**config.mk**
```make
export PLATFORM = asap7
export DESIGN_NAME = instr_fetch_64
export DESIGN_NICKNAME = d
export VERILOG_FILES = /design/src/rtl/core_pkg.sv /design/src/rtl/instr_fetch_64.sv
export SDC_FILE = /design/constraint.sdc
export NUM_CORES = 1
export LEC_CHECK = 0
export ABC_AREA = 1
export BUFFER_PORTS_ARGS = -buffer_cell BUFx2_ASAP7_75t_R
export CAP_MARGIN = 5
export CORE_UTILIZATION = 40
export CORNER = WC
export CTS_BUF_LIST = BUFx8_ASAP7_75t_R
export CTS_CLUSTER_SIZE = 8
export DETAILED_ROUTE_END_ITERATION = 7
export HOLD_SLACK_MARGIN = 2.0
export MAX_ROUTING_LAYER = M5
export REMOVE_ABC_BUFFERS = 1
export SETUP_SLACK_MARGIN = 5.0
export SLEW_MARGIN = 20
export SYNTH_ARGS = -nofsm -noshare
export SYNTH_HDL_FRONTEND = slang
export SYNTH_SLANG_ARGS = --single-unit
```
**constraint.sdc**
```tcl
# times in ps, capacitances in fF
create_clock -name clk -period 1260 [get_ports clk]
set_input_delay 189 -clock clk [delete_from_list [all_inputs] [get_ports clk]]
set_output_delay 189 -clock clk [all_outputs]
set_load 3 [all_outputs]
```
**src/rtl/core_pkg.sv**
```systemverilog
// Shared definitions for the multicycle 64-bit core: widths and fetch-stage state/fault encodings.
package core_pkg;

  localparam int XLEN        = 64;
  localparam int INSTR_BYTES = 4;

  typedef enum logic [2:0] {
    FS_IDLE      = 3'd0,
    FS_REQ       = 3'd1,
    FS_WAIT_KILL = 3'd2,
    FS_DONE      = 3'd3,
    FS_FAULT     = 3'd4
  } fetch_state_t;

  typedef enum logic [1:0] {
    FF_NONE     = 2'd0,
    FF_MISALIGN = 2'd1,
    FF_TIMEOUT  = 2'd2
  } fetch_fault_t;

  function automatic logic is_aligned(input logic [XLEN-1:0] addr);
    return addr[1:0] == 2'b00;
  endfunction

endpackage

```
**src/rtl/instr_fetch_64.sv**
```systemverilog
// Fetch stage: owns the fetch PC and runs one imem req/ack transaction per fetch_start,
// with redirect, kill-on-redirect, misalignment and timeout handling.
module instr_fetch_64
  import core_pkg::*;
#(
  parameter logic [63:0] RESET_PC       = 64'h0,
  parameter int unsigned TIMEOUT_CYCLES = 255
) (
  input  logic         clk,
  input  logic         reset,
  input  logic         fetch_start,
  input  logic         redirect_valid,
  input  logic [63:0]  redirect_target,
  output logic         imem_req,
  output logic [63:0]  imem_addr,
  input  logic         imem_ack,
  input  logic [31:0]  imem_rdata,
  output logic         load_ir,
  output logic [31:0]  instruction,
  output logic [63:0]  pc,
  output logic         fetch_busy,
  output logic         fault,
  output logic [1:0]   fault_cause,
  output fetch_state_t dbg_state
);

  localparam logic [7:0] TIMER_LAST = 8'(TIMEOUT_CYCLES - 1);

  // Memory handshake: imem_req stays high with imem_addr frozen until imem_ack is
  // sampled on a rising edge; acks arriving while imem_req is low are ignored.
  fetch_state_t state_q, state_d;
  logic [63:0]  fetch_pc_q, fetch_pc_d;
  logic [63:0]  addr_q, addr_d;
  logic [63:0]  pc_q, pc_d;
  logic [31:0]  instr_q, instr_d;
  logic         req_q, req_d;
  logic         load_ir_q, load_ir_d;
  logic         busy_q, busy_d;
  logic         fault_q, fault_d;
  fetch_fault_t cause_q, cause_d;
  logic         kill_q, kill_d;
  logic [7:0]   timer_q, timer_d;
  logic [63:0]  wk_target;

  always_comb begin
    state_d    = state_q;
    fetch_pc_d = fetch_pc_q;
    addr_d     = addr_q;
    pc_d       = pc_q;
    instr_d    = instr_q;
    req_d      = req_q;
    load_ir_d  = 1'b0;
    fault_d    = fault_q;
    cause_d    = cause_q;
    kill_d     = kill_q;
    timer_d    = timer_q;
    wk_target  = redirect_valid ? redirect_target : fetch_pc_q;

    case (state_q)
      FS_IDLE: begin
        if (redirect_valid) fetch_pc_d = redirect_target;
        if (fetch_start) begin
          if (is_aligned(fetch_pc_q)) begin
            state_d = FS_REQ;
            req_d   = 1'b1;
            addr_d  = fetch_pc_q;
            timer_d = 8'd0;
          end else begin
            state_d = FS_FAULT;
            fault_d = 1'b1;
            cause_d = FF_MISALIGN;
          end
        end
      end
      FS_REQ: begin
        if (imem_ack) begin
          instr_d    = imem_rdata;
          pc_d       = fetch_pc_q;
          fetch_pc_d = redirect_valid ? redirect_target : fetch_pc_q + 64'(INSTR_BYTES);
          req_d      = 1'b0;
          state_d    = FS_DONE;
        end else if (timer_q == TIMER_LAST) begin
          req_d   = 1'b0;
          fault_d = 1'b1;
          cause_d = FF_TIMEOUT;
          state_d = FS_FAULT;
        end else begin
          timer_d = timer_q + 8'd1;
          if (redirect_valid) begin
            fetch_pc_d = redirect_target;
            kill_d     = 1'b1;
            state_d    = FS_WAIT_KILL;
          end
        end
      end
      FS_WAIT_KILL: begin
        // The in-flight word belongs to the squashed path; drain it, then chase the target.
        fetch_pc_d = wk_target;
        if (imem_ack) begin
          kill_d = 1'b0;
          if (is_aligned(wk_target)) begin
            state_d = FS_REQ;
            req_d   = 1'b1;
            addr_d  = wk_target;
            timer_d = 8'd0;
          end else begin
            req_d   = 1'b0;
            fault_d = 1'b1;
            cause_d = FF_MISALIGN;
            state_d = FS_FAULT;
          end
        end else if (timer_q == TIMER_LAST) begin
          req_d   = 1'b0;
          kill_d  = 1'b0;
          fault_d = 1'b1;
          cause_d = FF_TIMEOUT;
          state_d = FS_FAULT;
        end else begin
          timer_d = timer_q + 8'd1;
        end
      end
      FS_DONE: begin
        load_ir_d = 1'b1;
        state_d   = FS_IDLE;
        if (redirect_valid) fetch_pc_d = redirect_target;
      end
      FS_FAULT: begin
        if (redirect_valid && is_aligned(redirect_target)) begin
          fault_d    = 1'b0;
          cause_d    = FF_NONE;
          fetch_pc_d = redirect_target;
          state_d    = FS_IDLE;
        end
      end
      default: state_d = FS_IDLE;
    endcase

    busy_d = (state_d == FS_REQ) || (state_d == FS_WAIT_KILL);
  end

  always_ff @(posedge clk or posedge reset) begin
    if (reset) begin
      state_q    <= FS_IDLE;
      fetch_pc_q <= RESET_PC;
      addr_q     <= RESET_PC;
      pc_q       <= RESET_PC;
      instr_q    <= 32'd0;
      req_q      <= 1'b0;
      load_ir_q  <= 1'b0;
      busy_q     <= 1'b0;
      fault_q    <= 1'b0;
      cause_q    <= FF_NONE;
      kill_q     <= 1'b0;
      timer_q    <= 8'd0;
    end else begin
      state_q    <= state_d;
      fetch_pc_q <= fetch_pc_d;
      addr_q     <= addr_d;
      pc_q       <= pc_d;
      instr_q    <= instr_d;
      req_q      <= req_d;
      load_ir_q  <= load_ir_d;
      busy_q     <= busy_d;
      fault_q    <= fault_d;
      cause_q    <= cause_d;
      kill_q     <= kill_d;
      timer_q    <= timer_d;
    end
  end

  assign imem_req    = req_q;
  assign imem_addr   = addr_q;
  assign load_ir     = load_ir_q;
  assign instruction = instr_q;
  assign pc          = pc_q;
  assign fetch_busy  = busy_q;
  assign fault       = fault_q;
  assign fault_cause = cause_q;
  assign dbg_state   = state_q;

endmodule
```
# --- Word level (Yosys, flattened, before mapping) ---
# Index checks and enable logic that the tools add are counted.
op_classes:
  n_eq_ne: 17
  reduce_logical: 17
  add_sub_neg: 2
  mux: 52
ops:
  columns: ["operator", "count"]
  rows:
  - ["$mux W64", 9]
  - ["$pmux W64 S3", 1]
  - ["$pmux W64 S2", 1]
  - ["$add A64 B3 Y64 const B", 1]
  - ["$mux W8", 6]
  - ["$mux W3", 9]
  - ["$pmux W8 S3", 1]
  - ["$mux W1", 14]
  - ["$mux W2", 7]
  - ["$ne A2 B2 Y1 const B", 7]
  - ["$pmux W3 S4", 1]
  - ["$reduce_and A5 Y1", 2]
  - ["$eq A3 B2 Y1 const B", 3]
  - ["$ne A3 B3 Y1 const B", 3]
  - ["$add A8 B1 Y8 const B", 1]
  - ["$eq A8 B8 Y1 const B", 1]
  - ["$pmux W2 S4", 1]
  - ["$eq A3 B1 Y1 const B", 2]
  - ["$logic_not A2 Y1", 3]
  - ["$reduce_and A3 Y1", 2]
  - ["$reduce_and A6 Y1", 1]
  - ["$reduce_bool A3 Y1", 2]
  - ["$pmux W1 S4", 1]
  - ["$reduce_bool A4 Y1", 1]
  - ["other kinds (8)", 8]
totals:
  inputBits: 101
  elab_cells: 99
  output_inout_bits: 169
  regBits: 241

# --- Logic depth before layout (Yosys ltp) ---
# Gate-level depths: netlist of run 1.
logic_depth:
  ltp_word: 7
  mapped_depth: 12
  mapped_depth_nobuf: 10

# --- Least setup slack after synthesis of run 1 ---
# No wires, ideal clock.
synth_path:
  kind: "input to register"
  startpoint: "input port redirect_valid"
  endpoint: "register timer_q[0]"
  arrival_ps: 509.7
  setup_slack_ps: 716.3
  path_buffers: 3
  required_time_ps: 1226.0
  path_stages: 10
  setup_ps: 34.0
  cell_sequence: "BUFx3 -> NAND2x1 -> OAI21x1 -> OR2x2 -> AND2x2 -> OR3x1 -> BUFx6f -> BUFx12f -> NAND2x1 -> OA21x2"
synth_via:
  elab_chain_cells: 4
synth_lines:
  columns: ["item", "line", "source"]
  rows:
  - ["from (decl)", "instr_fetch_64.sv:12", "input logic redirect_valid,"]
  - ["$mux W64", null, null]
  - ["$logic_not A2 Y1", "core_pkg.sv:22", "return addr[1:0] == 2'b00;"]
  - ["$ne A3 B3 Y1 (no source line)", null, null]
  - ["$reduce_and A5 Y1 (no source line)", null, null]
  - ["to (signal assigned)", "instr_fetch_64.sv:167", "timer_q <= timer_d;"]
  - ["to (decl)", "instr_fetch_64.sv:42", "logic [7:0] timer_q, timer_d;"]
# No other way between the ends.
# A chain may end at the register's enable or synchronous reset.

# --- Worst setup path in the final report of run 1 ---
layout_path:
  startpoint: "register state_q[1], in the netlist dbg_state[1]"
  endpoint: "register pc_q[52], in the netlist pc[52]"
layout_via:
  elab_chain_cells: 2
layout_lines:
  columns: ["item", "line", "source"]
  rows:
  - ["from (decl)", "instr_fetch_64.sv:31", "fetch_state_t state_q, state_d;"]
  - ["from (signal assigned)", "instr_fetch_64.sv:156", "state_q <= state_d;"]
  - ["$eq A3 B1 Y1", "instr_fetch_64.sv:59", "case (state_q)"]
  - ["$reduce_and A2 Y1 (no source line)", null, null]
  - ["to (signal assigned)", "instr_fetch_64.sv:159", "pc_q <= pc_d;"]
  - ["to (decl)", "instr_fetch_64.sv:34", "logic [63:0] pc_q, pc_d;"]
# No other way between the ends.

==> results of run 1 <==
registers in the layout (all words and copies together), names as in the netlist:
name	flops
fetch_busy	1
instruction	32
imem_addr	64
dbg_state	3
imem_req	1
pc	64
fault_cause	2
fetch_pc_q	64
load_ir	1
timer_q	8
fault	1
final cells by class:
class                      instances  area [sq um]  area share (%)
inverter                         314         14.01           4.712
sequential                       241         91.36           30.73
timing repair buffer             300         24.68           8.302
tap                              236         6.882           2.315
tie                              241         10.54           3.545
clock buffer                      42         7.348           2.471
multi-input combinational       1487         142.2           47.83
clock inverter                     5        0.2916         0.09807
kinds of logic (layout without fill, tap and decap cells):
kind of cell	Yosys count	count (layout)	share of synthesized area, %
simple gates	860	860	29.72
compound gates	614	614	24.20
buf+inv	460	661	10.09
flops	241	241	35.16
xor+xnor	13	13	0.8024
other cells	1	241	0.01683
critical path, stage by stage, from the launching register on:
cell and delay, ps:
DFFASRHQNx1_ASAP7_75t_R 110, INVx3_ASAP7_75t_R 29, NOR2x2_ASAP7_75t_R 25, NAND2x2_ASAP7_75t_R 84
NOR2x1_ASAP7_75t_R 126, BUFx6f_ASAP7_75t_R 61, BUFx24_ASAP7_75t_R 46, BUFx16f_ASAP7_75t_R 54
NAND2x1_ASAP7_75t_R 27, OA21x2_ASAP7_75t_R 37
stage by stage:
step | setup slack (ps) | cells | total power [uW]
6_report | 588.5 | 2866 | 1255
5_1_grt | 569.3 | 2866 | 1309
4_1_cts | 589.4 | 2858 | 1256
3_5_place_dp | 486.0 | 2811 | 1097
3_3_place_gp | 490.2 | 2811 | 1091
2_1_floorplan | -904.5 | 2283 | 998.0
where the power goes:
group          total (uW)  internal (uW)  switching [uW]
logic                 691            304             385
registers             409            306             102
clock network         155           88.8            66.4
total                1260            699             553
layer usage:
metal	routed length (microns)	global-route usage [%]
M2	2668	25.24
M3	3178	20.79
M4	616	2.632
M5	279	2.832
M6	0	-
M7	0	-
final timing paths:
kind                              start              end  slack, ps  cells after the start
setup reg to reg           dbg_state[1]           pc[52]        588                      9
hold / removal             imem_addr[1]     imem_addr[1]         89                      1
hold reg to reg            imem_addr[1]     imem_addr[1]         89                      1
setup / recovery           dbg_state[1]           pc[52]        588                      9
max in group asynchronous         reset         imem_req        812                      4
min in group asynchronous         reset  instruction[18]         98                      2
cell usage in the layout, fill, tap and decap left out, types with 24 or more instances in the layout:
master and count:
AND2x2_ASAP7_75t_R 118, BUFx8_ASAP7_75t_R 42, NOR2x1_ASAP7_75t_R 495, DFFASRHQNx1_ASAP7_75t_R 241, AO21x1_ASAP7_75t_R 331, AO22x1_ASAP7_75t_R 49, INVx1_ASAP7_75t_R 307, TIEHIx1_ASAP7_75t_R 241
OAI21x1_ASAP7_75t_R 85, BUFx2_ASAP7_75t_R 277, NAND2x1_ASAP7_75t_R 165, AOI22x1_ASAP7_75t_R 24, AND3x1_ASAP7_75t_R 24, OA21x2_ASAP7_75t_R 55, AOI21x1_ASAP7_75t_R 51
==> metrics.log, run 1 <==
[metrics] fraction of final layout cells with drive strength greater than 1: 21.60%
[metrics] via count of the first global-routing pass: 18280
[metrics] die boundary height: 27.49 microns
[metrics] post-CTS repair timing setup buffer count: 0
[metrics] Leak Pwr: 2.703 uW
[metrics] Worst Hold Class: reg -> reg
[metrics] pin slew with the least headroom to its limit: 267.1 ps
[metrics] Root Buffer: BUFx8_ASAP7_75t_R
[metrics] Power Density: 4221 nW/um^2
[metrics] final critical delay including setup and external delays: 671.5 ps
[metrics] post-synth top area cell: DFFASRHQNx1_ASAP7_75t_R
[metrics] Total Negative Setup Slacks: 0 ps
[metrics] CP max FO: 40
[metrics] clock latency at the later pin of the worst-skew pair: 119 ps
[metrics] routability congestion estimate from global placement: 0.6306
[metrics] fill cell instance count of the final layout: 3503
[metrics] hold_buf cts: 0
[metrics] row count: 94
[metrics] clock buffer count from CTS: 37
[metrics] floorplan die area: 755.5 sq um
[metrics] total standard cell area after synthesis: 259.8 sq um
[metrics] gate count of the mapped netlist: 2189
[metrics] starting utilization of the core area: 40.25%
[metrics] average footprint of a synthesized cell: 0.1187 sq um
[metrics] Netlist cell types: 37
[metrics] final setup fails: 0
[metrics] pin count of the biggest net entering global routing: 83
[metrics] outcome: finished clean
[metrics] Peak VDD IR: 0.001521 V
[metrics] Antenna Violating Nets Remaining: 0
[metrics] top area cells in the synthesized netlist: DFFASRHQNx1_ASAP7_75t_R, NOR2x1_ASAP7_75t_R, AO21x1_ASAP7_75t_R
[metrics] portion of synthesized cell area occupied by the leading cell type: 35.16%
[metrics] normalized max-slew margin: 16.52%
[metrics] number of pins with negative max-slew slack in the final report: 0
[metrics] violation count after the first detailed-routing iteration: 409
[metrics] sequential-to-total area share from yosys stat: 35.16%
[metrics] post-route core utilization: 46.06%
[metrics] most instantiated cells after synthesis: NOR2x1_ASAP7_75t_R, AO21x1_ASAP7_75t_R, INVx1_ASAP7_75t_R
[metrics] final clock skew: 7.324 ps
[metrics] post-DP HPWL: 4909 microns
[metrics] die width: 27.49 microns
[metrics] Max Freq: 1489 MHz
[metrics] number of endpoints with negative hold slack in the final report: 0
[metrics] All-Layer GR Usage: 13.69%
[metrics] IO Pins: 270
[metrics] drt pass-1 iters: 4
[metrics] number of flip-flops and latches in the synthesized netlist: 241
[metrics] design area: 297.3 sq um
[metrics] via/cell ratio: 6.918
[metrics] most common cell in the netlist: NOR2x1_ASAP7_75t_R
[metrics] gr ovfl total: 0
[metrics] H-tree Lvls: 2
[metrics] fraction of the cycle the final worst path needs: 53.30%
[metrics] Routed WL per cell: 2.352 microns
[metrics] clock-pin slew on the worst setup and hold paths: 19 ps
[metrics] final-stage net count: 2723
[metrics] yosys warns: 1
[metrics] Max Cap Violations: 0
[metrics] setup repair after global routing missed its margin: false
[metrics] antenna diode count: 0
[metrics] area grow syn2layout: 14.43%
[metrics] Critical Path Source Type: flip-flop
[metrics] dpl cell area: 287.0 sq um
[metrics] Bufs on Longest Clock Path: 3
[metrics] TritonCTS clock tree: built
[metrics] most used flip-flop cell after synthesis: DFFASRHQNx1_ASAP7_75t_R
[metrics] crit end category: flip-flop
[metrics] number of sinks driven by the clock tree: 241
[metrics] fraction of registers with async set or reset after synthesis: 100.0%
[metrics] via count: 19830
[metrics] data arrival time of the critical path: 758 ps
[metrics] Worst Hold Slack: 88.55 ps
[metrics] DR DRC count: 0
[metrics] Total Wirelength: 6742 microns
[metrics] number of buffers inserted by port buffering: 269
[metrics] Core Box Area: 645.5 sq um
[metrics] wire length of the first global-routing pass: 10200 microns
[metrics] Data required, critical path: 1346 ps
[metrics] Resized cells post-CTS: 0
[metrics] class of the most critical setup path: reg -> reg
Note: power is estimated with default switching activity, not from simulation.
==> run 2, diff against run 1 <==
Settings changed: ABC_AREA 1 to 0.
Clock period 1260 ps to 580 ps, I/O delays scaled along.
==> metrics.log, run 2 <==
[metrics] fraction of registers with async set or reset after synthesis: 100.0% (unchanged)
[metrics] normalized max-slew margin: 28.59% (was 16.52%)
[metrics] fraction of final layout cells with drive strength greater than 1: 34.85% (was 21.60%)
[metrics] post-placement worst setup slack: 15.99 ps (was 486.0 ps)
[metrics] gr ovfl total: 0 (unchanged)
[metrics] IO Pins: 270 (unchanged)
[metrics] class of the most critical setup path: reg -> reg (unchanged)
[metrics] Leak Pwr: 2.358 uW (was 2.703 uW)
[metrics] DR DRC count: 0 (unchanged)
[metrics] Routed WL per cell: 2.595 microns (was 2.352 microns)
[metrics] total standard cell area after synthesis: 209.3 sq um (was 259.8 sq um)
[metrics] Max Cap Violations: 0 (unchanged)
[metrics] area share of fa/ha/maj cells after synthesis: 0% (unchanged)
[metrics] Storage cell area: 91.36 sq um (unchanged)
[metrics] via count: 17320 (was 19830)
[metrics] All-Layer GR Usage: 14.76% (was 13.69%)
[metrics] most common cell in the netlist: INVx1_ASAP7_75t_R (was NOR2x1_ASAP7_75t_R)
[metrics] clock latency at the later pin of the worst-skew pair: 117 ps (was 119 ps)
[metrics] area fraction in compound gates after synthesis: 26.62% (was 24.20%)
[metrics] Total Power: 2302 uW (was 1255 uW)
[metrics] top area cells in the synthesized netlist: DFFASRHQNx1_ASAP7_75t_R, OA21x2_ASAP7_75t_R, INVx1_ASAP7_75t_R (was DFFASRHQNx1_ASAP7_75t_R, NOR2x1_ASAP7_75t_R, AO21x1_ASAP7_75t_R)
[metrics] yosys warns: 1 (unchanged)
[metrics] Total Wirelength: 5924 microns (was 6742 microns)
[metrics] commonest non-fill, non-tap cells in the layout: BUFx2_ASAP7_75t_R, INVx1_ASAP7_75t_R, DFFASRHQNx1_ASAP7_75t_R, TIEHIx1_ASAP7_75t_R, AO21x1_ASAP7_75t_R (was NOR2x1_ASAP7_75t_R, AO21x1_ASAP7_75t_R, INVx1_ASAP7_75t_R)
[metrics] fill cell instance count of the final layout: 2798 (was 3503)
[metrics] data arrival time of the critical path: 648 ps (was 758 ps)
[metrics] most common cell after layout, fill and taps aside: BUFx2_ASAP7_75t_R (was NOR2x1_ASAP7_75t_R)
[metrics] sequential-to-total area share from yosys stat: 43.65% (was 35.16%)
[metrics] number of endpoints with negative hold slack in the final report: 0 (unchanged)
[metrics] drt pass-1 iters: 4 (unchanged)
[metrics] area of the multi-input gates: 96.75 sq um (was 142.2 sq um)
[metrics] antenna diode count: 0 (unchanged)
[metrics] wire length of the first global-routing pass: 8845 microns (was 10200 microns)
[metrics] Reg2Reg Launch Point: timer_q[5] (was dbg_state[1])
[metrics] pin slew with the least headroom to its limit: 228.5 ps (was 267.1 ps)
[metrics] starting utilization of the core area: 40.40% (was 40.25%)
[metrics] Worst Hold Class: in -> reg (was reg -> reg)
[metrics] final-stage net count: 2211 (was 2723)
[metrics] cells on worst reg2reg path: 8 (was 9)
[metrics] Reg2Reg Capture Point: fetch_pc_q[10] (was pc[52])
[metrics] fraction of the cycle the final worst path needs: 97.51% (was 53.30%)
[metrics] number of flip-flops and latches in the synthesized netlist: 241 (unchanged)
[metrics] gate count of the mapped netlist: 1543 (was 2189)
[metrics] number of pins with negative max-slew slack in the final report: 0 (unchanged)
[metrics] Hold Path Depth: 3 (was 1)
[metrics] row count: 84 (was 94)
[metrics] hold-critical path endpoint: fetch_pc_q[58] (was imem_addr[1])
[metrics] least setup slack across all paths after layout: 14.43 ps (was 588.5 ps)
[metrics] clock-pin slew on the worst setup and hold paths: 21 ps (was 19 ps)
[metrics] Data required, critical path: 663 ps (was 1346 ps)
[metrics] setup repair after global routing missed its margin: true (was false)
[metrics] violation count after the first detailed-routing iteration: 398 (was 409)
[metrics] register-to-register path setup slack: 14 ps (was 588 ps)
[metrics] clock buffer count from CTS: 36 (was 37)
[metrics] crit end category: flip-flop (unchanged)
[metrics] Max Freq: 1768 MHz (was 1489 MHz)
[metrics] routability congestion estimate from global placement: 0.6673 (was 0.6306)
[metrics] post-DP HPWL: 4397 microns (was 4909 microns)
[metrics] simple-gate share of the synthesized area: 17.99% (was 29.72%)
[metrics] Core Box Area: 518.1 sq um (was 645.5 sq um)
[metrics] area grow syn2layout: 20.86% (was 14.43%)
[metrics] H-tree Lvls: 2 (unchanged)
[metrics] final setup fails: 0 (unchanged)
[metrics] post-CTS repair timing setup buffer count: 0 (unchanged)
[metrics] most used flip-flop cell after synthesis: DFFASRHQNx1_ASAP7_75t_R (unchanged)
[metrics] Total Negative Setup Slacks: 0 ps (unchanged)
[metrics] Power Density: 9098 nW/um^2 (was 4221 nW/um^2)
[metrics] pin count of the biggest net entering global routing: 55 (was 83)
[metrics] Hold Startpoint: redirect_target[58] (was imem_addr[1])
[metrics] TritonCTS clock tree: built (unchanged)
[metrics] die boundary height: 24.88 microns (was 27.49 microns)
[metrics] final critical delay including setup and external delays: 565.6 ps (was 671.5 ps)
[metrics] Netlist cell types: 45 (was 37)
[metrics] Peak VDD IR: 0.002258 V (was 0.001521 V)
[metrics] xor/xnor cell area share of the yosys netlist: 1.546% (was 0.8024%)
[metrics] CP max FO: 23 (was 40)
[metrics] number of sinks driven by the clock tree: 241 (unchanged)
[metrics] most instantiated cells after synthesis: INVx1_ASAP7_75t_R, DFFASRHQNx1_ASAP7_75t_R, AO21x1_ASAP7_75t_R (was NOR2x1_ASAP7_75t_R, AO21x1_ASAP7_75t_R, INVx1_ASAP7_75t_R)
[metrics] die width: 24.88 microns (was 27.49 microns)
[metrics] number of buffers inserted by port buffering: 269 (unchanged)
[metrics] Worst Hold Slack: 9.356 ps (was 88.55 ps)
[metrics] average footprint of a synthesized cell: 0.1357 sq um (was 0.1187 sq um)
[metrics] via/cell ratio: 7.588 (was 6.918)
[metrics] dominant combinational cell family by area after synthesis: compound AO/OA/AOI/OAI gates (was simple AND/OR/NAND/NOR gates)
[metrics] Critical Path Source Type: flip-flop (unchanged)
[metrics] outcome: finished clean (unchanged)
[metrics] Bufs on Longest Clock Path: 3 (unchanged)
[metrics] Antenna Violating Nets Remaining: 0 (unchanged)
[metrics] post-synth top area cell: DFFASRHQNx1_ASAP7_75t_R (unchanged)
[metrics] portion of synthesized cell area occupied by the leading cell type: 43.65% (was 35.16%)
[metrics] Root Buffer: BUFx8_ASAP7_75t_R (unchanged)
[metrics] floorplan die area: 618.8 sq um (was 755.5 sq um)
[metrics] final clock skew: 7.633 ps (was 7.324 ps)
[metrics] via count of the first global-routing pass: 15510 (was 18280)
==> run 2: cell types whose count changed in the layout (fill, tap and decap cells not counted), moves of 73 or more <==
cell,change
NOR2x1_ASAP7_75t_R,-465
AO21x1_ASAP7_75t_R,-214
BUFx2_ASAP7_75t_R,+116
AND2x2_ASAP7_75t_R,-86
OR3x1_ASAP7_75t_R,+80
OA211x2_ASAP7_75t_R,+73
==> run 2: routing by layer <==
layer  GRT usage [%]  up-vias  routed length [microns]
M7                 -        -                        0
M6                 -        0                        0
M5             2.801        0                      233
M4             4.436      223                      722
M3             22.00     1283                     2757
M2             26.42     9630                     2211
M1                 -     6188                        -
==> run 2: cells by family after synthesis <==
family | count (synthesis)
AOI/OAI and AO/OA | 502
xor gates and xnor gates | 20
DFF | 241
and+or+nand+nor | 404
other | 1
buffers and inverters | 375
==> run 2: power breakdown <==
part	switching, uW	internal (uW)
clock network	136	174
logic	670	532
registers	114	674
==> run 2: worst max path at each step <==
| stage | from | endpoint | cells after the start |
|---|---|---|---|
| finish | timer_q[5] | fetch_pc_q[10] | 8 |
| global route | timer_q[5] | fetch_pc_q[12] | 8 |
| CTS | timer_q[5] | fetch_pc_q[30] | 7 |
| detailed placement | timer_q[5] | fetch_pc_q[42] | 7 |
| global placement | timer_q[5] | fetch_pc_q[42] | 7 |
| floorplan | reset | dbg_state[0] | 1 |
==> run 2: critical path, cell delays in order, from the launching register on <==
cell and delay (ps):
DFFASRHQNx1_ASAP7_75t_R 104, OR5x1_ASAP7_75t_R 93, OR4x1_ASAP7_75t_R 71, NOR2x1_ASAP7_75t_R 33, AOI21x1_ASAP7_75t_R 39, BUFx6f_ASAP7_75t_R 57
AND2x2_ASAP7_75t_R 76, NOR2x1_ASAP7_75t_R 24, AO21x1_ASAP7_75t_R 28
==> run 2: cell type report <==
type | instances | area share (%)
clock buffer | 38 | 2.628
clock inverter | 5 | 0.08645
inverter | 247 | 4.311
multi-input combinational | 926 | 38.25
sequential | 241 | 36.11
tap | 168 | 1.936
tie | 241 | 4.167
timing repair buffer | 417 | 12.51
==> run 2: timing repair <==
action / CTS / global route
hold buffers: 31 / 4
setup endpoints to repair: 0 / 5
resized for setup: 0 / 3
endpoints found under the hold margin: 31 / 5
==> run 2: stage by stage <==
step | std cells | instance area, sq um | util, %
floorplan | 1655 | 209.3 | -
global placement | 2205 | 243.4 | 46.99
detailed placement | 2205 | 243.4 | 46.99
CTS | 2279 | 252.5 | 48.75
global route | 2283 | 253.0 | 48.83
finish | 2283 | 253.0 | 48.83
==> run 3, diff against run 2 <==
Settings changed: RECOVER_POWER from default to 50.
==> metrics.log, run 3 (synthesis gave the netlist of run 2 again) <==
[metrics] fraction of final layout cells with drive strength greater than 1: 34.80% (was 34.85%)
[metrics] Antenna Violating Nets Remaining: 0 (unchanged)
[metrics] register-to-register path setup slack: 12 ps (was 14 ps)
[metrics] floorplan die area: 618.8 sq um (unchanged)
[metrics] wl on M2: 2219 microns (was 2211 microns)
[metrics] Max Cap Violations: 0 (unchanged)
[metrics] TritonCTS clock tree: built (unchanged)
[metrics] fill cell instance count of the final layout: 2802 (was 2798)
[metrics] normalized max-slew margin: -119.0% (was 28.59%)
[metrics] outcome: finished with violations (was finished clean)
[metrics] number of sinks driven by the clock tree: 241 (unchanged)
[metrics] number of endpoints with negative hold slack in the final report: 0 (unchanged)
[metrics] post-route core utilization: 48.78% (was 48.83%)
[metrics] routability congestion estimate from global placement: 0.6673 (unchanged)
[metrics] Worst Hold Class: in -> reg (unchanged)
[metrics] most common cell after layout, fill and taps aside: BUFx2_ASAP7_75t_R (unchanged)
[metrics] Max Freq: 1761 MHz (was 1768 MHz)
[metrics] clock-pin slew on the worst setup and hold paths: 20 ps (was 21 ps)
[metrics] data arrival time of the critical path: 654 ps (was 648 ps)
[metrics] via count of the first global-routing pass: 15510 (unchanged)
[metrics] Bufs on Longest Clock Path: 3 (unchanged)
[metrics] post-DP HPWL: 4397 microns (unchanged)
[metrics] H-tree Lvls: 2 (unchanged)
[metrics] clock buffer count from CTS: 36 (unchanged)
[metrics] All-Layer GR Usage: 14.76% (unchanged)
[metrics] violations in the final reports: slew limit
[metrics] pin count of the biggest net entering global routing: 55 (unchanged)
[metrics] pin slew with the least headroom to its limit: 700.8 ps (was 228.5 ps)
[metrics] clock latency at the later pin of the worst-skew pair: 117 ps (about the same)
[metrics] fraction of the cycle the final worst path needs: 97.90% (was 97.51%)
[metrics] CP max FO: 6 (was 23)
[metrics] Power Density: 9106 nW/um^2 (was 9098 nW/um^2)
[metrics] antenna diode count: 0 (unchanged)
[metrics] DR DRC count: 0 (unchanged)
[metrics] row count: 84 (unchanged)
[metrics] Core Box Area: 518.1 sq um (unchanged)
[metrics] via/cell ratio: 7.599 (was 7.588)
[metrics] Peak VDD IR: 0.002266 V (was 0.002258 V)
[metrics] number of buffers inserted by port buffering: 269 (unchanged)
[metrics] dpl cell area: 243.4 sq um (unchanged)
[metrics] final clock skew: 7.271 ps (was 7.633 ps)
[metrics] die width: 24.88 microns (unchanged)
[metrics] M3 wire len: 2762 microns (was 2757 microns)
[metrics] area grow syn2layout: 20.73% (was 20.86%)
[metrics] gr ovfl total: 0 (unchanged)
[metrics] starting utilization of the core area: 40.40% (unchanged)
[metrics] Worst Hold Slack: 10.48 ps (was 9.356 ps)
[metrics] IO Pins: 270 (unchanged)
[metrics] via count: 17350 (was 17320)
[metrics] commonest non-fill, non-tap cells in the layout: BUFx2_ASAP7_75t_R, INVx1_ASAP7_75t_R, DFFASRHQNx1_ASAP7_75t_R, TIEHIx1_ASAP7_75t_R, AO21x1_ASAP7_75t_R (unchanged)
[metrics] Total Power: 2301 uW (was 2302 uW)
[metrics] drt pass-1 iters: 4 (unchanged)
[metrics] final critical delay including setup and external delays: 567.8 ps (was 565.6 ps)
[metrics] Root Buffer: BUFx8_ASAP7_75t_R (unchanged)
[metrics] class of the most critical setup path: reg -> reg (unchanged)
[metrics] Critical Path Source Type: flip-flop (unchanged)
[metrics] Routed WL per cell: 2.598 microns (was 2.595 microns)
[metrics] setup repair after global routing missed its margin: true (unchanged)
[metrics] Leak Pwr: 2.351 uW (was 2.358 uW)
[metrics] M4 Wirelength: 715 microns (was 722 microns)
[metrics] final-stage net count: 2211 (unchanged)
[metrics] number of pins with negative max-slew slack in the final report: 49 (was 0)
[metrics] wire length of the first global-routing pass: 8845 microns (unchanged)
[metrics] violation count after the first detailed-routing iteration: 391 (was 398)
[metrics] design area: 252.7 sq um (was 253.0 sq um)
[metrics] Total Wirelength: 5932 microns (was 5924 microns)
[metrics] final setup fails: 0 (unchanged)
[metrics] Data required, critical path: 666 ps (was 663 ps)
[metrics] die boundary height: 24.88 microns (unchanged)
[metrics] crit end category: flip-flop (unchanged)
-- run 3: metal layers --
metal | share of wire (%) | GRT usage [%]
M7 | 0 | -
M6 | 0 | -
M5 | 3.9 | 2.801
M4 | 12 | 4.436
M3 | 47 | 22.00
M2 | 37 | 26.42
-- run 3: metrics by stage --
stage / setup WS (ps) / setup TNS, ps / instances
after global routing: 3.470 / 0 / 2283
after global placement: 18.48 / 0 / 2205
after CTS: 11.20 / 0 / 2279
after floorplan: -676.5 / -226624 / 1655
after detailed placement: 15.99 / 0 / 2205
final: 12.19 / 0 / 2283
-- run 3: path summary, 6_finish.rpt --
| path | from | to | depth (start not counted) |
|---|---|---|---|
| max | fetch_pc_q[12] | fetch_pc_q[53] | 8 |
| min | redirect_target[58] | fetch_pc_q[58] | 3 |
| max reg2reg | fetch_pc_q[12] | fetch_pc_q[53] | 8 |
| min reg2reg | imem_addr[21] | imem_addr[21] | 1 |
| max in group asynchronous | reset | pc[40] | 4 |
| min in group asynchronous | reset | imem_addr[0] | 3 |
-- run 3: final cells by class --
cell class | count | area [sq um] | share of cell area, %
inverter | 247 | 10.86 | 4.298
tie | 241 | 10.54 | 4.171
sequential | 241 | 91.36 | 36.15
timing repair buffer | 417 | 31.42 | 12.43
clock buffer | 38 | 6.648 | 2.631
tap | 168 | 4.899 | 1.939
multi-input combinational | 926 | 96.75 | 38.29
clock inverter | 5 | 0.2187 | 0.08654
-- run 3: repair_timing --
action / CTS / global route
hold buffers: 31 / 4
setup buffers: 0 / 0
resized for setup: 0 / 3
hold endpoints to repair: 31 / 5
endpoints found under the setup margin: 0 / 5
-- run 3: critical path, cell delays in order, from the launching register on --
cell and delay (ps):
DFFASRHQNx1_ASAP7_75t_R 99, OR4x1_ASAP7_75t_R 81, OR4x1_ASAP7_75t_R 74, OR4x1_ASAP7_75t_R 96, BUFx2_ASAP7_75t_R 53, NOR2x1_ASAP7_75t_R 29
AND4x1_ASAP7_75t_R 49, OA21x2_ASAP7_75t_R 33, AO21x1_ASAP7_75t_R 23
-- run 3: power by group --
group / internal (uW) / total (uW) / leakage (uW) / switching [uW]
combinational: 531 / 1200 / 1.62 / 669
sequential: 675 / 789 / 0.608 / 114
clock: 174 / 310 / 0.127 / 135
total: 1380 / 2300 / 2.35 / 919
